Note: the PDK is modified. The flow below ran on IHP SG13G2 with a modified .lib file, in which the cells' delays, pin capacitances and power were randomly rescaled. The results are therefore not those of the original IHP SG13G2. The other PDK files (.lef, .gds, wire RC) are unchanged.

==> src/rtl/mips_pkg.sv <==
// Shared definitions for the multi-cycle MIPS control path: opcodes, ALU op
// codes, sequencer state encoding and the datapath select encodings.
package mips_pkg;

   typedef enum logic [3:0] {
      FETCH     = 4'd0,
      DECODE    = 4'd1,
      MEM_ADDR  = 4'd2,
      MEM_READ  = 4'd3,
      MEM_WB    = 4'd4,
      MEM_WRITE = 4'd5,
      EXEC_R    = 4'd6,
      R_WB      = 4'd7,
      EXEC_I    = 4'd8,
      I_WB      = 4'd9,
      BRANCH    = 4'd10,
      JUMP      = 4'd11,
      FAULT     = 4'd12
   } stateT;

   localparam logic [5:0] OP_RTYPE = 6'b000000;
   localparam logic [5:0] OP_LW    = 6'b100011;
   localparam logic [5:0] OP_SW    = 6'b101011;
   localparam logic [5:0] OP_ADDI  = 6'b001000;
   localparam logic [5:0] OP_ANDI  = 6'b001100;
   localparam logic [5:0] OP_ORI   = 6'b001101;
   localparam logic [5:0] OP_XORI  = 6'b001110;
   localparam logic [5:0] OP_SLTI  = 6'b001010;
   localparam logic [5:0] OP_SEQ   = 6'b011000;
   localparam logic [5:0] OP_BEQ   = 6'b000100;
   localparam logic [5:0] OP_J     = 6'b000010;

   localparam logic [4:0] ALU_ADD    = 5'b00000;
   localparam logic [4:0] ALU_RFUNCT = 5'b00010;
   localparam logic [4:0] ALU_ADDI   = 5'b00011;
   localparam logic [4:0] ALU_AND    = 5'b00100;
   localparam logic [4:0] ALU_OR     = 5'b00101;
   localparam logic [4:0] ALU_XOR    = 5'b00110;
   localparam logic [4:0] ALU_SLT    = 5'b00111;
   localparam logic [4:0] ALU_SUB    = 5'b01000;
   localparam logic [4:0] ALU_SEQ    = 5'b01001;
   localparam logic [4:0] ALU_NOP    = 5'b01111;

   localparam logic [1:0] PC_ALU    = 2'b00;
   localparam logic [1:0] PC_ALUOUT = 2'b01;
   localparam logic [1:0] PC_JUMP   = 2'b10;

   localparam logic [1:0] SRCB_RT    = 2'b00;
   localparam logic [1:0] SRCB_FOUR  = 2'b01;
   localparam logic [1:0] SRCB_IMM   = 2'b10;
   localparam logic [1:0] SRCB_IMMSH = 2'b11;

   typedef struct packed {
      logic       memReq;
      logic       memWe;
      logic       iOrD;
      logic       irWrite;
      logic       pcWrite;
      logic       pcWriteCond;
      logic [1:0] pcSrc;
      logic       aluSrcA;
      logic [1:0] aluSrcB;
      logic [4:0] aluOp;
      logic       regDst;
      logic       regWrite;
      logic       memToReg;
      logic       fault;
   } ctrlT;

   function automatic logic [4:0] iTypeAluOp(input logic [5:0] op);
      case (op)
         OP_ADDI: return ALU_ADDI;
         OP_ANDI: return ALU_AND;
         OP_ORI:  return ALU_OR;
         OP_XORI: return ALU_XOR;
         OP_SLTI: return ALU_SLT;
         OP_SEQ:  return ALU_SEQ;
         default: return ALU_NOP;
      endcase
   endfunction

endpackage

==> src/rtl/mc_sequencer_if.sv <==
// Sequencer-to-datapath/memory signal bundle; master is the sequencer side.
interface mc_sequencer_if;
   logic [5:0] opcode;
   logic       zero;
   logic       mem_ready;
   logic       mem_req;
   logic       mem_we;
   logic       i_or_d;
   logic       ir_write;
   logic       pc_write;
   logic       pc_write_cond;
   logic [1:0] pc_src;
   logic       alu_src_a;
   logic [1:0] alu_src_b;
   logic [4:0] alu_op;
   logic       reg_dst;
   logic       reg_write;
   logic       mem_to_reg;
   logic       retire;
   logic       fault;
   logic [3:0] state;

   modport master (
      input  opcode, zero, mem_ready,
      output mem_req, mem_we, i_or_d, ir_write, pc_write, pc_write_cond, pc_src,
             alu_src_a, alu_src_b, alu_op, reg_dst, reg_write, mem_to_reg,
             retire, fault, state
   );

   modport slave (
      output opcode, zero, mem_ready,
      input  mem_req, mem_we, i_or_d, ir_write, pc_write, pc_write_cond, pc_src,
             alu_src_a, alu_src_b, alu_op, reg_dst, reg_write, mem_to_reg,
             retire, fault, state
   );
endinterface

==> src/rtl/mc_output_decode.sv <==
// Moore control decode: sequencer state (plus opcode for the I-type ALU op and
// mem_ready for the fetch strobes) to the datapath control vector.
module mc_output_decode
   import mips_pkg::*;
(
   input  stateT      state,
   input  logic [5:0] opcode,
   input  logic       memReady,
   output ctrlT       ctrl
);

   always_comb begin
      ctrl = '0;
      case (state)
         FETCH: begin
            ctrl.memReq  = 1'b1;
            ctrl.aluSrcB = SRCB_FOUR;
            ctrl.aluOp   = ALU_ADD;
            ctrl.pcSrc   = PC_ALU;
            ctrl.irWrite = memReady;
            ctrl.pcWrite = memReady;
         end
         DECODE: begin
            ctrl.aluSrcB = SRCB_IMMSH;
            ctrl.aluOp   = ALU_ADD;
         end
         MEM_ADDR: begin
            ctrl.aluSrcA = 1'b1;
            ctrl.aluSrcB = SRCB_IMM;
            ctrl.aluOp   = ALU_ADD;
         end
         MEM_READ: begin
            ctrl.memReq = 1'b1;
            ctrl.iOrD   = 1'b1;
         end
         MEM_WB: begin
            ctrl.regWrite = 1'b1;
            ctrl.memToReg = 1'b1;
         end
         MEM_WRITE: begin
            ctrl.memReq = 1'b1;
            ctrl.memWe  = 1'b1;
            ctrl.iOrD   = 1'b1;
         end
         EXEC_R: begin
            ctrl.aluSrcA = 1'b1;
            ctrl.aluSrcB = SRCB_RT;
            ctrl.aluOp   = ALU_RFUNCT;
         end
         R_WB: begin
            ctrl.regWrite = 1'b1;
            ctrl.regDst   = 1'b1;
         end
         EXEC_I: begin
            ctrl.aluSrcA = 1'b1;
            ctrl.aluSrcB = SRCB_IMM;
            ctrl.aluOp   = iTypeAluOp(opcode);
         end
         I_WB: begin
            ctrl.regWrite = 1'b1;
         end
         BRANCH: begin
            ctrl.aluSrcA     = 1'b1;
            ctrl.aluSrcB     = SRCB_RT;
            ctrl.aluOp       = ALU_SUB;
            ctrl.pcWriteCond = 1'b1;
            ctrl.pcSrc       = PC_ALUOUT;
         end
         JUMP: begin
            ctrl.pcWrite = 1'b1;
            ctrl.pcSrc   = PC_JUMP;
         end
         FAULT: begin
            ctrl.fault = 1'b1;
            ctrl.aluOp = ALU_NOP;
         end
         default: ;
      endcase
   end

endmodule

==> src/rtl/mc_sequencer.sv <==
// Multi-cycle MIPS control sequencer: state register, memory wait counter with
// timeout fault, and the registered retire pulse.
module mc_sequencer
   import mips_pkg::*;
#(
   parameter int unsigned MEM_TIMEOUT = 15,
   parameter int unsigned CNT_W       = 8
) (
   input logic           clk,
   input logic           rst_n,
   mc_sequencer_if.master bus
);

   stateT            state;
   stateT            nextState;
   logic [CNT_W-1:0] waitCnt;
   logic             retireQ;
   logic             timeout;
   ctrlT             ctrl;

   mc_output_decode uDecode (
      .state    (state),
      .opcode   (bus.opcode),
      .memReady (bus.mem_ready),
      .ctrl     (ctrl)
   );

   // mem_ready on the timeout cycle still completes the access.
   assign timeout = ctrl.memReq && !bus.mem_ready && (waitCnt == CNT_W'(MEM_TIMEOUT));

   always_comb begin
      nextState = state;
      case (state)
         FETCH:     if (timeout) nextState = FAULT;
                    else if (bus.mem_ready) nextState = DECODE;
         DECODE: begin
            case (bus.opcode)
               OP_RTYPE:                  nextState = EXEC_R;
               OP_LW, OP_SW:              nextState = MEM_ADDR;
               OP_ADDI, OP_ANDI, OP_ORI,
               OP_XORI, OP_SLTI, OP_SEQ:  nextState = EXEC_I;
               OP_BEQ:                    nextState = BRANCH;
               OP_J:                      nextState = JUMP;
               default:                   nextState = FAULT;
            endcase
         end
         MEM_ADDR:  nextState = (bus.opcode == OP_LW) ? MEM_READ :
                                (bus.opcode == OP_SW) ? MEM_WRITE : FAULT;
         MEM_READ:  if (timeout) nextState = FAULT;
                    else if (bus.mem_ready) nextState = MEM_WB;
         MEM_WRITE: if (timeout) nextState = FAULT;
                    else if (bus.mem_ready) nextState = FETCH;
         MEM_WB, R_WB, I_WB, BRANCH, JUMP: nextState = FETCH;
         EXEC_R:    nextState = R_WB;
         EXEC_I:    nextState = I_WB;
         FAULT:     nextState = FAULT;
         default:   nextState = FAULT;
      endcase
   end

   always_ff @(posedge clk or negedge rst_n) begin
      if (!rst_n) begin
         state   <= FETCH;
         waitCnt <= '0;
         retireQ <= 1'b0;
      end else begin
         state   <= nextState;
         // Every path back into FETCH (other than from FETCH itself) completes an instruction.
         retireQ <= (nextState == FETCH) && (state != FETCH);
         if (nextState != state || bus.mem_ready || !ctrl.memReq)
            waitCnt <= '0;
         else
            waitCnt <= waitCnt + CNT_W'(1);
      end
   end

   // Fetch strobes follow mem_ready combinationally, so they are held off during reset.
   assign bus.mem_req       = ctrl.memReq;
   assign bus.mem_we        = ctrl.memWe;
   assign bus.i_or_d        = ctrl.iOrD;
   assign bus.ir_write      = ctrl.irWrite & rst_n;
   assign bus.pc_write      = ctrl.pcWrite & rst_n;
   assign bus.pc_write_cond = ctrl.pcWriteCond;
   assign bus.pc_src        = ctrl.pcSrc;
   assign bus.alu_src_a     = ctrl.aluSrcA;
   assign bus.alu_src_b     = ctrl.aluSrcB;
   assign bus.alu_op        = ctrl.aluOp;
   assign bus.reg_dst       = ctrl.regDst;
   assign bus.reg_write     = ctrl.regWrite;
   assign bus.mem_to_reg    = ctrl.memToReg;
   assign bus.fault         = ctrl.fault;
   assign bus.retire        = retireQ;
   assign bus.state         = state;

endmodule

==> src/flat_wrapper.sv <==
// flat-port wrapper written by rule: the top's interface ports become plain ports
module mc_sequencer_flat import mips_pkg::*;
#(
   parameter int unsigned MEM_TIMEOUT = 15,
   parameter int unsigned CNT_W       = 8
)
  (clk, rst_n, bus_opcode, bus_zero, bus_mem_ready, bus_mem_req, bus_mem_we, bus_i_or_d, bus_ir_write, bus_pc_write, bus_pc_write_cond, bus_pc_src, bus_alu_src_a, bus_alu_src_b, bus_alu_op, bus_reg_dst, bus_reg_write, bus_mem_to_reg, bus_retire, bus_fault, bus_state);
  mc_sequencer_if bus_i ();
  input logic clk;
  input logic rst_n;
  input wire logic [$bits(bus_i.opcode)-1:0] bus_opcode;
  input wire logic [$bits(bus_i.zero)-1:0] bus_zero;
  input wire logic [$bits(bus_i.mem_ready)-1:0] bus_mem_ready;
  output wire logic [$bits(bus_i.mem_req)-1:0] bus_mem_req;
  output wire logic [$bits(bus_i.mem_we)-1:0] bus_mem_we;
  output wire logic [$bits(bus_i.i_or_d)-1:0] bus_i_or_d;
  output wire logic [$bits(bus_i.ir_write)-1:0] bus_ir_write;
  output wire logic [$bits(bus_i.pc_write)-1:0] bus_pc_write;
  output wire logic [$bits(bus_i.pc_write_cond)-1:0] bus_pc_write_cond;
  output wire logic [$bits(bus_i.pc_src)-1:0] bus_pc_src;
  output wire logic [$bits(bus_i.alu_src_a)-1:0] bus_alu_src_a;
  output wire logic [$bits(bus_i.alu_src_b)-1:0] bus_alu_src_b;
  output wire logic [$bits(bus_i.alu_op)-1:0] bus_alu_op;
  output wire logic [$bits(bus_i.reg_dst)-1:0] bus_reg_dst;
  output wire logic [$bits(bus_i.reg_write)-1:0] bus_reg_write;
  output wire logic [$bits(bus_i.mem_to_reg)-1:0] bus_mem_to_reg;
  output wire logic [$bits(bus_i.retire)-1:0] bus_retire;
  output wire logic [$bits(bus_i.fault)-1:0] bus_fault;
  output wire logic [$bits(bus_i.state)-1:0] bus_state;
  assign bus_i.opcode = bus_opcode;
  assign bus_i.zero = bus_zero;
  assign bus_i.mem_ready = bus_mem_ready;
  assign bus_mem_req = bus_i.mem_req;
  assign bus_mem_we = bus_i.mem_we;
  assign bus_i_or_d = bus_i.i_or_d;
  assign bus_ir_write = bus_i.ir_write;
  assign bus_pc_write = bus_i.pc_write;
  assign bus_pc_write_cond = bus_i.pc_write_cond;
  assign bus_pc_src = bus_i.pc_src;
  assign bus_alu_src_a = bus_i.alu_src_a;
  assign bus_alu_src_b = bus_i.alu_src_b;
  assign bus_alu_op = bus_i.alu_op;
  assign bus_reg_dst = bus_i.reg_dst;
  assign bus_reg_write = bus_i.reg_write;
  assign bus_mem_to_reg = bus_i.mem_to_reg;
  assign bus_retire = bus_i.retire;
  assign bus_fault = bus_i.fault;
  assign bus_state = bus_i.state;
  mc_sequencer #(.MEM_TIMEOUT(MEM_TIMEOUT), .CNT_W(CNT_W)) u_core (.clk(clk), .rst_n(rst_n), .bus(bus_i));
endmodule
==> config.mk <==
export PLATFORM = ihp-sg13g2
export DESIGN_NAME = mc_sequencer_flat
export DESIGN_NICKNAME = d
export VERILOG_FILES = /design/src/rtl/mips_pkg.sv /design/src/rtl/mc_sequencer_if.sv /design/src/rtl/mc_output_decode.sv /design/src/rtl/mc_sequencer.sv /design/src/flat_wrapper.sv
export SDC_FILE = /design/constraint.sdc
export NUM_CORES = 1
export LEC_CHECK = 0
export ABC_AREA = 1
export BUFFER_PORTS_ARGS = -buffer_cell sg13g2_buf_2
export CAP_MARGIN = 20
export CORE_MARGIN = 35
export CORE_UTILIZATION = 50
export DETAILED_ROUTE_END_ITERATION = 8
export HOLD_SLACK_MARGIN = 0.15
export LIB_FILES = /design/modified/sg13g2_stdcell_typ_1p20V_25C.lib
export MAX_ROUTING_LAYER = Metal4
export PLACE_DENSITY = 0.82
export SLEW_MARGIN = 20
export SYNTH_ARGS = -nofsm -noshare
export SYNTH_HDL_FRONTEND = slang
export SYNTH_SLANG_ARGS = --single-unit
==> constraint.sdc <==
create_clock -name clk -period 1.3 [get_ports clk]
set_input_delay 0.195 -clock clk [delete_from_list [all_inputs] [get_ports clk]]
set_output_delay 0.195 -clock clk [all_outputs]
set_load 0.1 [all_outputs]
==> ihp-sg13g2_excerpts/config.mk <==
# Excerpt of ihp-sg13g2/config.mk
# The design's config.mk overrides what is set with ?=.
export DONT_USE_CELLS += \
sg13g2_lgcp_1 \
sg13g2_sighold \
sg13g2_slgcp_1 \
sg13g2_dfrbp_2
export CORE_MARGIN ?= 17.5
export PLACE_DENSITY ?= 0.65
export MIN_ROUTING_LAYER    ?= Metal2
export MAX_ROUTING_LAYER    ?= Metal5
==> ihp-sg13g2_excerpts/tech.lef <==
# Excerpt of ihp-sg13g2/lef/sg13g2_tech.lef
LAYER Metal1
  TYPE ROUTING ;
  DIRECTION HORIZONTAL ;
  PITCH 0.42 ;
  WIDTH 0.16 ;
END Metal1
LAYER Metal2
  TYPE ROUTING ;
  DIRECTION VERTICAL ;
  PITCH 0.48 ;
  WIDTH 0.20 ;
END Metal2
LAYER Metal3
  TYPE ROUTING ;
  DIRECTION HORIZONTAL ;
  PITCH 0.42 ;
  WIDTH 0.20 ;
END Metal3
LAYER Metal4
  TYPE ROUTING ;
  DIRECTION VERTICAL ;
  PITCH 0.48 ;
  WIDTH 0.20 ;
END Metal4
LAYER Metal5
  TYPE ROUTING ;
  DIRECTION HORIZONTAL ;
  PITCH 0.42 ;
  WIDTH 0.20 ;
END Metal5
# Excerpt of ihp-sg13g2/lef/sg13g2_stdcell.lef
SITE CoreSite
  CLASS CORE ;
  SIZE 0.48 BY 3.78 ;
END CoreSite
==> ihp-sg13g2_excerpts/setRC.tcl <==
# Excerpt of ihp-sg13g2/setRC.tcl
# kohm/um and pF/um, for estimates until the routed wires are extracted.
set_layer_rc -layer Metal2 -resistance 2.53519E-03 -capacitance 1.69121E-04
set_layer_rc -layer Metal3 -resistance 1.54329E-03 -capacitance 1.82832E-04
set_layer_rc -layer Metal4 -resistance 6.31424E-04 -capacitance 1.66454E-04
set_layer_rc -layer Metal5 -resistance 6.84051E-04 -capacitance 8.57431E-05
set_wire_rc -signal -resistance 2.07259E-03 -capacitance 1.73072E-04
set_wire_rc -clock -resistance 2.48603E-03 -capacitance 1.44812E-04
==> ihp-sg13g2_excerpts/modified/cells.lib <==
/* modified .lib: these are not the original PDK's values */
/* Excerpt of the modified library that the flow read. Cells: for some kinds of gate, the type with
   the most total area after synthesis. Some cells of the worst setup path after synthesis are
   included. Some of that path's arcs have their delay table, with only the index points near the
   path's slews and loads. The other tables are samples, cut to their first index points. Everything
   else is left out. */
/* /design/modified/sg13g2_stdcell_typ_1p20V_25C.lib (modified) */
library (sg13g2_stdcell_typ_1p20V_25C) {
  delay_model : table_lookup;
  capacitive_load_unit (1,pf);
  leakage_power_unit : "1pW";
  time_unit : "1ns";
  voltage_unit : "1V";
  nom_voltage : 1.2;
  power_lut_template (POWER_7x7ds1) {
    variable_1 : input_transition_time;
    variable_2 : total_output_net_capacitance;
  }
  lu_table_template (TIMING_DELAY_7x7ds1) {
    variable_1 : input_net_transition;
    variable_2 : total_output_net_capacitance;
  }
  power_lut_template (passive_POWER_7x1ds1) {
    variable_1 : input_transition_time;
  }
  cell (sg13g2_a21oi_1) {
    area : 9.072;
    cell_leakage_power : 95.0159;
    pin (Y) {
      direction : "output";
      function : "!((A1*A2)+B1)";
      timing () {
        related_pin : "A1";
        timing_sense : negative_unate;
        timing_type : combinational;
        cell_rise (TIMING_DELAY_7x7ds1) {
          index_1 ("0.0186, 0.0966");
          index_2 ("0.001, 0.0234");
          values ( \
            "0.0511321, 0.194786", \
            "0.0791861, 0.230167" \
          );
        }
      }
    }
    pin (A1) {
      direction : "input";
      capacitance : 0.00334545;
      rise_capacitance : 0.00331437;
      fall_capacitance : 0.00337653;
    }
    pin (A2) {
      direction : "input";
      capacitance : 0.00338493;
      rise_capacitance : 0.00343636;
      fall_capacitance : 0.00333351;
    }
    pin (B1) {
      direction : "input";
      capacitance : 0.0031949;
      rise_capacitance : 0.00327317;
      fall_capacitance : 0.00311665;
    }
  }
  cell (sg13g2_and3_1) {
    area : 12.7008;
    cell_leakage_power : 151.062;
    pin (X) {
      direction : "output";
      function : "(A*B*C)";
      timing () {
        related_pin : "A";
        timing_sense : positive_unate;
        timing_type : combinational;
        cell_rise (TIMING_DELAY_7x7ds1) {
          index_1 ("0.0186, 0.0966");
          index_2 ("0.001, 0.0234, 0.039");
          values ( \
            "0.103385, 0.190334, 0.240892", \
            "0.139955, 0.227491, 0.278379" \
          );
        }
      }
    }
    pin (A) {
      direction : "input";
      capacitance : 0.00261179;
      rise_capacitance : 0.00260446;
      fall_capacitance : 0.00261911;
    }
    pin (B) {
      direction : "input";
      capacitance : 0.00258984;
      rise_capacitance : 0.00263323;
      fall_capacitance : 0.00254646;
    }
    pin (C) {
      direction : "input";
      capacitance : 0.00259815;
      rise_capacitance : 0.00265391;
      fall_capacitance : 0.0025424;
    }
  }
  cell (sg13g2_buf_4) {
    area : 14.5152;
    cell_leakage_power : 236.148;
    pin (X) {
      direction : "output";
      function : "A";
      timing () {
        related_pin : "A";
        timing_sense : positive_unate;
        timing_type : combinational;
        cell_rise (TIMING_DELAY_7x7ds1) {
          index_1 ("0.0186, 0.0966");
          index_2 ("0.001, 0.0936, 0.156");
          values ( \
            "0.0637764, 0.131825, 0.171445", \
            "0.101306, 0.170419, 0.209832" \
          );
        }
      }
    }
    pin (A) {
      direction : "input";
      capacitance : 0.00314683;
      rise_capacitance : 0.00328032;
      fall_capacitance : 0.00301334;
    }
  }
  cell (sg13g2_dfrbpq_1) {
    area : 48.9888;
    cell_leakage_power : 336.941;
    pin (Q) {
      direction : "output";
      function : "IQ";
      timing () {
        related_pin : "CLK";
        timing_sense : non_unate;
        timing_type : rising_edge;
        cell_rise (TIMING_DELAY_7x7ds1) {
          index_1 ("0.0186, 0.0966");
          index_2 ("0.0648, 0.108, 0.18, 0.3");
          values ( \
            "0.282863, 0.383279, 0.550587, 0.829307", \
            "0.314703, 0.415184, 0.5826, 0.861865" \
          );
        }
      }
    }
    pin (CLK) {
      direction : "input";
      capacitance : 0.00288047;
      rise_capacitance : 0.00308812;
      fall_capacitance : 0.0026382;
      internal_power () {
        rise_power (passive_POWER_7x1ds1) {
          index_1 ("0.0186, 0.0966");
          values ( \
            "0.0121515, 0.0117266" \
          );
        }
      }
    }
    pin (D) {
      direction : "input";
      capacitance : 0.0014764;
      rise_capacitance : 0.00146591;
      fall_capacitance : 0.00148691;
    }
    pin (RESET_B) {
      direction : "input";
      capacitance : 0.00529013;
      rise_capacitance : 0.00530045;
      fall_capacitance : 0.00528152;
    }
    ff (IQ,IQN) {
      clear : "RESET_B'";
      clocked_on : "CLK";
      next_state : "D";
    }
  }
  cell (sg13g2_inv_1) {
    area : 5.4432;
    cell_leakage_power : 55.4428;
    pin (Y) {
      direction : "output";
      function : "!(A)";
      timing () {
        related_pin : "A";
        timing_sense : negative_unate;
        timing_type : combinational;
        cell_rise (TIMING_DELAY_7x7ds1) {
          index_1 ("0.0186, 0.0966, 0.174");
          index_2 ("0.001, 0.0234");
          values ( \
            "0.0199478, 0.08235", \
            "0.0386384, 0.123558", \
            "0.0479755, 0.156199" \
          );
        }
      }
    }
    pin (A) {
      direction : "input";
      capacitance : 0.00278143;
      rise_capacitance : 0.00283162;
      fall_capacitance : 0.00273124;
    }
  }
  cell (sg13g2_nand2_1) {
    area : 7.2576;
    cell_leakage_power : 63.3716;
    pin (Y) {
      direction : "output";
      function : "!(A*B)";
      timing () {
        related_pin : "A";
        timing_sense : negative_unate;
        timing_type : combinational;
        cell_rise (TIMING_DELAY_7x7ds1) {
          index_1 ("0.0966, 0.174");
          index_2 ("0.039, 0.0648, 0.108, 0.18");
          values ( \
            "0.235293, 0.332242, 0.493386, 0.763457", \
            "0.288136, 0.388757, 0.550664, 0.819434" \
          );
        }
      }
      timing () {
        related_pin : "B";
        timing_sense : negative_unate;
        timing_type : combinational;
        cell_fall (TIMING_DELAY_7x7ds1) {
          index_1 ("0.3294, 0.6408");
          index_2 ("0.001, 0.0234, 0.039");
          values ( \
            "0.12465, 0.334241, 0.436987", \
            "0.157579, 0.441848, 0.568412" \
          );
        }
      }
    }
    pin (A) {
      direction : "input";
      capacitance : 0.00265506;
      rise_capacitance : 0.00269343;
      fall_capacitance : 0.00261668;
    }
    pin (B) {
      direction : "input";
      capacitance : 0.00273987;
      rise_capacitance : 0.00284835;
      fall_capacitance : 0.00263138;
    }
  }
  cell (sg13g2_nor2_1) {
    area : 7.2576;
    cell_leakage_power : 94.5328;
    pin (Y) {
      direction : "output";
      function : "!(A+B)";
      timing () {
        related_pin : "A";
        timing_sense : negative_unate;
        timing_type : combinational;
        cell_rise (TIMING_DELAY_7x7ds1) {
          index_1 ("0.174, 0.3294");
          index_2 ("0.0648, 0.108, 0.18");
          values ( \
            "0.527863, 0.806459, 1.27025", \
            "0.592336, 0.871788, 1.33558" \
          );
        }
        cell_fall (TIMING_DELAY_7x7ds1) {
          index_1 ("0.3294, 0.6408, 1.263");
          index_2 ("0.001, 0.0234");
          values ( \
            "0.0970937, 0.237496", \
            "0.127597, 0.325453", \
            "0.166461, 0.448192" \
          );
        }
      }
      internal_power () {
        related_pin : "B";
        rise_power (POWER_7x7ds1) {
          index_1 ("0.0186, 0.0966");
          index_2 ("0.001, 0.0234, 0.039");
          values ( \
            "0.00163174, 0.00193694, 0.00193878", \
            "0.00157081, 0.00175191, 0.00177786" \
          );
        }
      }
    }
    pin (A) {
      direction : "input";
      capacitance : 0.00276702;
      rise_capacitance : 0.00274108;
      fall_capacitance : 0.00279295;
    }
    pin (B) {
      direction : "input";
      capacitance : 0.00265634;
      rise_capacitance : 0.00272342;
      fall_capacitance : 0.00258926;
    }
  }
  cell (sg13g2_o21ai_1) {
    area : 9.072;
    cell_leakage_power : 139.304;
    pin (Y) {
      direction : "output";
      function : "!((A1+A2)*B1)";
      timing () {
        related_pin : "A1";
        timing_sense : negative_unate;
        timing_type : combinational;
        cell_rise (TIMING_DELAY_7x7ds1) {
          index_1 ("0.0186, 0.0966, 0.174");
          index_2 ("0.001, 0.0234, 0.039");
          values ( \
            "0.0648363, 0.216918, 0.321054", \
            "0.0924879, 0.248351, 0.352762", \
            "0.110467, 0.275252, 0.380045" \
          );
        }
      }
      internal_power () {
        related_pin : "B1";
        rise_power (POWER_7x7ds1) {
          index_1 ("0.0186, 0.0966");
          index_2 ("0.001, 0.0234, 0.039");
          values ( \
            "0.00119104, 0.00155222, 0.00154686", \
            "0.00108318, 0.00138622, 0.00141363" \
          );
        }
      }
    }
    pin (A1) {
      direction : "input";
      capacitance : 0.00249495;
      rise_capacitance : 0.00256349;
      fall_capacitance : 0.0024264;
    }
    pin (A2) {
      direction : "input";
      capacitance : 0.00247204;
      rise_capacitance : 0.00261038;
      fall_capacitance : 0.00233371;
    }
    pin (B1) {
      direction : "input";
      capacitance : 0.00237513;
      rise_capacitance : 0.00244172;
      fall_capacitance : 0.00230853;
    }
  }
  cell (sg13g2_tielo) {
    area : 7.2576;
    cell_leakage_power : 45.6999;
    pin (L_LO) {
      direction : "output";
      function : "0";
    }
  }
  cell (sg13g2_xnor2_1) {
    area : 14.5152;
    cell_leakage_power : 171.395;
    pin (Y) {
      direction : "output";
      function : "!(A^B)";
      timing () {
        related_pin : "A";
        timing_sense : non_unate;
        timing_type : combinational;
        cell_rise (TIMING_DELAY_7x7ds1) {
          index_1 ("0.0186, 0.0966, 0.174");
          index_2 ("0.001, 0.0234");
          values ( \
            "0.0603797, 0.206921", \
            "0.090951, 0.242627", \
            "0.109942, 0.273467" \
          );
        }
      }
    }
    pin (A) {
      direction : "input";
      capacitance : 0.00449743;
      rise_capacitance : 0.00452398;
      fall_capacitance : 0.00447088;
    }
    pin (B) {
      direction : "input";
      capacitance : 0.00407065;
      rise_capacitance : 0.00408769;
      fall_capacitance : 0.00405361;
    }
  }
}
# results with the modified .lib
Yosys cells after proc, flatten, opt, wreduce, memory -nomap -nowiden
Cells that the tools add are included.
W data, S select, Z words.
{"block": "op_classes", "n_addsub": 1, "mul": 0, "n_div": 0, "n_lt_le_gt_ge": 0, "n_eq_ne": 24, "shift": 0, "mux": 26, "bitwise": 2, "reduce_logical": 19}
{"operator": "$mux W4", "count": 8}
{"operator": "$pmux W4 S8", "count": 1}
{"operator": "$eq A6 B4 Y1 const B", "count": 5}
{"operator": "$pmux W4 S6", "count": 1}
{"operator": "$eq A4 B4 Y1 const B", "count": 5}
{"operator": "$pmux W4 S5", "count": 1}
{"operator": "$pmux W5 S4", "count": 1}
{"operator": "$eq A4 B3 Y1 const B", "count": 4}
{"operator": "$eq A6 B6 Y1 const B", "count": 2}
{"operator": "$mux W1", "count": 10}
{"operator": "$add A8 B1 Y8 const B", "count": 1}
{"operator": "$eq A4 B2 Y1 const B", "count": 2}
{"operator": "$eq A8 B4 Y1 const B", "count": 1}
{"operator": "$logic_not A4 Y1", "count": 2}
{"operator": "$mux W8", "count": 1}
{"operator": "$eq A6 B2 Y1 const B", "count": 1}
{"operator": "$eq A6 B3 Y1 const B", "count": 1}
{"operator": "$eq A6 B5 Y1 const B", "count": 1}
{"operator": "$logic_not A6 Y1", "count": 1}
{"operator": "$pmux W2 S3", "count": 1}
{"operator": "$reduce_or A2 Y1", "count": 3}
{"operator": "$reduce_or A3 Y1", "count": 2}
{"operator": "$reduce_or A6 Y1", "count": 1}
{"operator": "$reduce_or A5 Y1", "count": 1}
{"operator": "other kinds (10)", "count": 15}
{"block": "totals", "ff_bits": 13, "latchBits": 0, "ramBits": 0, "romBits": 0, "input_bits": 10, "out_inout_bits": 25, "wordCells": 75, "mem_count": 0}

Logic depth before layout (Yosys ltp)
{"block": "logic_depth", "word_depth": 11, "ltp_mapped": 14, "ltp_nobuf": 14}

Hierarchy
A second synthesis with hierarchy kept.
{"block": "unflattened", "hier_cells": 218, "hier_area_um2": 2336.9}
{"module": "mc_sequencer", "instances": 1, "cells_each": 149, "area_each_um2": 1772.6, "seq_area_each_um2": 636.9}
{"module": "mc_output_decode", "instances": 1, "cells_each": 69, "area_each_um2": 564.3, "seq_area_each_um2": 0.0}

Least setup slack after synthesis
No wires, ideal clock.
{"block": "synth_path", "path_kind": "register to output", "start": "register u_core.state[0], in the netlist u_core.bus.state[0]", "end": "output port bus_reg_write", "t_arrival_ns": 2.085, "t_required_ns": 1.105, "setup_slack_ns": -0.980, "stages_incl_launch_ff": 5, "n_path_buf": 0, "cell_sequence": "dfrbpq_1 -> nand2_1 -> nor2_1 -> nor2_1 -> nand2_1"}
{"block": "synth_via", "elab_chain_len": 3, "elab_cells_between_ends": 5, "cone_classes": "eq/ne (3); mux (1); reduce/logical (1)"}
{"element": "start: declaration", "line_no": "mc_sequencer.sv:14", "rtl": "stateT state;"}
{"element": "start signal: assignment", "line_no": "mc_sequencer.sv:67", "rtl": "state <= nextState;"}
{"element": "$eq A4 B3 Y1 / $eq A4 B4 Y1 (equally long branches)", "line_no": "mc_output_decode.sv:14", "rtl": "case (state)"}
{"element": "$reduce_or A3 Y1 (no source line) (*)"}
{"element": "$mux W1 (*)", "line_no": "mc_output_decode.sv:14"}
{"element": "end: declaration", "line_no": "flat_wrapper.sv:25", "rtl": "output wire logic [$bits(bus_i.reg_write)-1:0] bus_reg_write;"}
Every way passes the cells marked *; elsewhere a longest branch is shown, timed or not.

Final worst setup path
{"block": "layout_path", "start": "register u_core.state[0], in the netlist u_core.bus.state[0]", "end": "register u_core.retireQ, in the netlist u_core.bus.retire"}
{"block": "layout_via", "elab_chain_len": 9, "elab_cells_between_ends": 27, "cone_classes": "eq/ne (11); mux (8); reduce/logical (8)"}
{"element": "$eq A4 B2 Y1, or another cell as far along", "line_no": "mc_output_decode.sv:14, mc_sequencer.sv:33"}
{"element": "$reduce_or A3 Y1 (no source line)"}
{"element": "$mux W1", "line_no": "mc_output_decode.sv:14"}
{"element": "$logic_and A1 B1 Y1 (2 in a row)", "line_no": "mc_sequencer.sv:29", "rtl": "assign timeout = ctrl.memReq && !bus.mem_ready && (waitCnt == CNT_W'(MEM_TIMEOUT));"}
{"element": "$mux W4, on equally long branches", "line_no": "mc_sequencer.sv:51, mc_sequencer.sv:34, mc_sequencer.sv:49"}
{"element": "$pmux W4 S8 (*)", "line_no": "mc_sequencer.sv:33", "rtl": "case (state)"}
{"element": "named net u_core.nextState[2]", "line_no": "mc_sequencer.sv:15", "rtl": "stateT nextState;"}
{"element": "$logic_not A4 Y1 (*)", "line_no": "mc_sequencer.sv:69", "rtl": "retireQ <= (nextState == FETCH) && (state != FETCH);"}
{"element": "$logic_and A1 B1 Y1 (*)", "line_no": "mc_sequencer.sv:69"}
{"element": "end signal: assignment", "line_no": "mc_sequencer.sv:69"}
{"element": "end: declaration", "line_no": "mc_sequencer.sv:17", "rtl": "logic retireQ;"}
The timed path passes the listed nets; every way through them passes the cells marked *.

Use of the excerpt's cells after synthesis
{"cell_type": "dfrbpq_1", "count": 13, "total_area_um2": 636.9}
{"cell_type": "nor2_1", "count": 30, "total_area_um2": 217.7}
{"cell_type": "o21ai_1", "count": 22, "total_area_um2": 199.6}
{"cell_type": "inv_1", "count": 33, "total_area_um2": 179.6}
{"cell_type": "nand2_1", "count": 18, "total_area_um2": 130.6}
{"cell_type": "xnor2_1", "count": 5, "total_area_um2": 72.6}
{"cell_type": "buf_4", "count": 2, "total_area_um2": 29.0}
{"cell_type": "a21oi_1", "count": 3, "total_area_um2": 27.2}
{"cell_type": "and3_1", "count": 1, "total_area_um2": 12.7}
{"cell_type": "tielo", "count": 1, "total_area_um2": 7.3}
{"cell_type": "other types (13)", "count": 70, "total_area_um2": 714.9}
{"cell_type": "all cells", "count": 198, "total_area_um2": 2228.1}

Worst setup path after synthesis, arc by arc
No wires, ideal clock.
{"block": "synth_launch", "path_kind": "register to output", "launch_clock_arrival_ns": 0.0000}
{"cell_type": "dfrbpq_1", "pins": "CLK->Q", "edge_in_out": "rise->rise", "input_transition_ns": 0.0000, "load_cap_pF": 0.1221, "cell_delay_ns": 0.4083}
{"cell_type": "nand2_1", "pins": "B->Y", "edge_in_out": "rise->fall", "input_transition_ns": 0.4190, "load_cap_pF": 0.0108, "cell_delay_ns": 0.2357}
{"cell_type": "nor2_1", "pins": "A->Y", "edge_in_out": "fall->rise", "input_transition_ns": 0.1858, "load_cap_pF": 0.1027, "cell_delay_ns": 0.7775}
{"cell_type": "nor2_1", "pins": "A->Y", "edge_in_out": "rise->fall", "input_transition_ns": 0.9470, "load_cap_pF": 0.0026, "cell_delay_ns": 0.1640}
{"cell_type": "nand2_1", "pins": "A->Y", "edge_in_out": "fall->rise", "input_transition_ns": 0.1448, "load_cap_pF": 0.1000, "cell_delay_ns": 0.4991}
{"block": "synth_path_end", "t_arrival_ns": 2.0847, "t_required_ns": 1.1050, "setup_slack_ns": -0.9797}

# results with the modified .lib
==> results.yml <==
global_routing:
  grt_pass1_wl_um: 8704
  grt_max_degree: 9
  grt-ovfl-total: 0
  antenna_found_initial: 0
  grt_pass1_vias: 1444
  grt_use_total_pct: 5.626
route:
  wl_um: 7767
  via_count: 1807
  route.detailed.drc: 0
  viasPerCell: 6.023
  metal2Wirelength_um: 3629
  first_pass_iters: 4
  routedWlPerCell_um: 25.89
  wl_metal4_um: 1060
  ant_nets: 0
  wl_metal3_um: 3077
  dr.first_iter.drc_count: 152
timing:
  rsz0062_at_grt: "yes"
  tightestPinTransition_ns: 0.2034
  min_period_ns: 1.520
  min_period_over_period_pct: 117.0
  slew_headroom_pct: 91.89
  worst_slack_ns: -0.2204
  hold_violations: 0
  fin_skew_ns: 0.009615
  worst_hold_slack_ns: 0.2529
  final_max_slew_viol_count: 0
  setup_viol: 17
  drv_fanout: 0
  clock.fmax_ghz: 0.6577
floorplanning:
  die_h_um: 136.8
  num_rows: 16
  die_x_um: 136.8
  start_util_pct: 55.62
  die-area_sq_mm: 0.01870
  ioPinCount: 35
  taps: 0
  core_area_sq_mm: 0.004006
worst_setup_path:
  critical_path_class: "register to register"
  critical_path_arrival_ns: 1.58
  cp-start-kind: "register"
  crit_fanout: 6
  end_kind: "register"
  cp.required_ns: 1.36
power:
  internal_power_uw: 1283
  power.total_uw: 3063
  p_sw_share_pct: 58.10
  p_clk_share_pct: 5.0
  switching_power_uw: 1780
  p_leak_uw: 0.06053
  seqPwrFrac_pct: 24.8
  irDropWorstVdd_uv: 9366
  comb_power_share_pct: 70.2
  p_per_area_mw_per_mm2: 924.1
worst_hold_path:
  hold_class: "primary input to asynchronous set/reset pin"
cts:
  cts_made_buffers: 3
  cts_max_level: 1
  cts_tree: "built"
  clock-root-buffer: "buf_2"
  clk_path_buf_depth: 2
  clk_latency_ns: 0.16
  clk_pin_slew_ns: 0.08
  cts_sinks: 13
  ctsHoldBuffers: 0
job:
  max_cap_violations: 0
yosys:
  syn_area_per_cell_sq_um: 11.25
  ys_ff_latch: 13
  synth_warnings: 1
  syn_area_sq_mm: 0.002228
  synth.yosys.seq_area_share_pct: 28.58
  yosys.cell_types.count: 23
  synth_nets: 208
  syn_inst: 198
placement:
  dp_hpwl_um: 4692
  place.gp.congestion: 0.6751
  port_buffers: 32
layout:
  drive_above_1_share_pct: 42.00
  syn_to_final_growth_pct: 48.78
  antenna_cells: 0
  nets: 311
outcome:
  violations: "negative setup slack"
  status: "complete, but fails checks"
-- stage by stage --
stage | worst slack [ns] | util (%) | setup TNS [ns] | cell area, sq um | cells
after floorplan | -0.6968 | - | -9.930 | 2295 | 198
after global placement | -0.03487 | 71.33 | -0.2725 | 2858 | 269
after detailed placement | -0.1090 | 71.33 | -0.6817 | 2858 | 269
after CTS | 0.0005366 | 76.63 | 0 | 3070 | 283
after global routing | -0.2870 | 82.74 | -3.118 | 3315 | 300
final | -0.2204 | 82.74 | -1.835 | 3315 | 300
-- cell type report --
| class | count | area (sq um) |
|---|---|---|
| multi-input combinational | 141 | 1471 |
| inverter | 39 | 246.8 |
| fill | 147 | 691.3 |
| timing repair buffer | 102 | 899.9 |
| sequential | 13 | 647.7 |
| clock buffer | 4 | 41.73 |
| tie | 1 | 7.258 |
-- cell usage in the layout, fill, tap and decap left out --
master,n
buf_1,58
nor3_1,8
tielo,1
o21ai_1,22
nor2_2,25
nor2_1,16
and2_1,1
and3_1,1
buf_8,4
nand4_1,1
nand2_1,11
nand3b_1,1
inv_2,10
nor3_2,17
nor2b_1,4
inv_4,3
a21oi_2,1
buf_4,5
buf_2,39
nor2b_2,1
nand2_2,15
nand3_1,7
dfrbpq_2,6
a21oi_1,2
xnor2_1,5
dfrbpq_1,7
nand2b_1,3
inv_1,26
-- Yosys cell counts --
cell | count | share of area, %
nand2_1 | 18 | 5.9
nand3b_1 | 1 | 0.57
inv_1 | 33 | 8.1
nor2b_1 | 5 | 2.0
o21ai_1 | 22 | 9.0
inv_2 | 5 | 1.6
dfrbpq_1 | 13 | 29
nand2_2 | 8 | 3.9
and3_1 | 1 | 0.57
xnor2_1 | 5 | 3.3
buf_4 | 2 | 1.3
nand3_1 | 7 | 2.9
tielo | 1 | 0.33
a21oi_1 | 3 | 1.2
nor2_1 | 30 | 9.8
buf_1 | 2 | 0.65
nor3_1 | 18 | 7.3
nor2_2 | 11 | 5.4
nand2b_1 | 3 | 1.2
inv_4 | 1 | 0.49
nand4_1 | 1 | 0.49
nor3_2 | 7 | 5.1
and2_1 | 1 | 0.41
-- worst max-delay path, stage by stage (launching register included) --
cell	delay, ns
dfrbpq_2	0.20
buf_1	0.08
nand2_2	0.07
nor2_2	0.06
nor3_2	0.15
nor3_2	0.07
buf_2	0.10
o21ai_1	0.16
nor2_2	0.10
inv_2	0.04
nand2_1	0.07
nor2b_1	0.11
nand2_2	0.12
nor2_1	0.08
-- routing by layer --
layer	global-route usage, %	part of all wire, %	vias to the layer above
Metal5	-	0	-
Metal2	9.993	47	815
Metal1	-	-	832
Metal4	0	14	0
Metal3	6.620	40	160
-- sequential cells by signal (all words and copies together), names as in the netlist --
register           flops
u_core.bus.state       4
u_core.waitCnt         8
u_core.bus.retire      1
-- path summary, 6_finish.rpt --
check / end / from / slack, ns / cells past startpoint
worst min-delay path: u_core.bus.state[1] / rst_n / 0.25 / 1
worst max register to register: u_core.bus.retire / u_core.bus.state[0] / -0.22 / 13
worst min register to register: u_core.waitCnt[0] / u_core.waitCnt[0] / 0.34 / 2
min in group clk: u_core.waitCnt[0] / u_core.waitCnt[0] / 0.34 / 2
worst max-delay path: u_core.bus.retire / u_core.bus.state[0] / -0.22 / 13
max in group asynchronous: u_core.waitCnt[6] / rst_n / 0.79 / 2
-- timing repair --
action,CTS,global route
pin swaps,6,37
setup buffers,10,17
setup endpoints to repair,13,17
gates resized for setup,17,30
-- power by group through the flow --
stage / clock network (uW) / registers, uW / logic, uW
6_report: 154 / 760 / 2150
5_1_grt: 165 / 765 / 2250
4_1_cts: 144 / 758 / 1910
3_5_place_dp: 0 / 774 / 1820
3_3_place_gp: 0 / 774 / 1800
2_1_floorplan: 0 / 946 / 1210
-- cell families (layout without fill, tap and decap cells) --
group           after synthesis  in the layout  share of synthesized area, %
simple gates                111            111                         45.52
buf+inv                      43            145                         12.13
compound gates               25             25                         10.18
flops                        13             13                         28.58
xor+xnor                      5              5                         3.257
other cells                   1              1                        0.3257
Power figures use the tool's default switching activity.
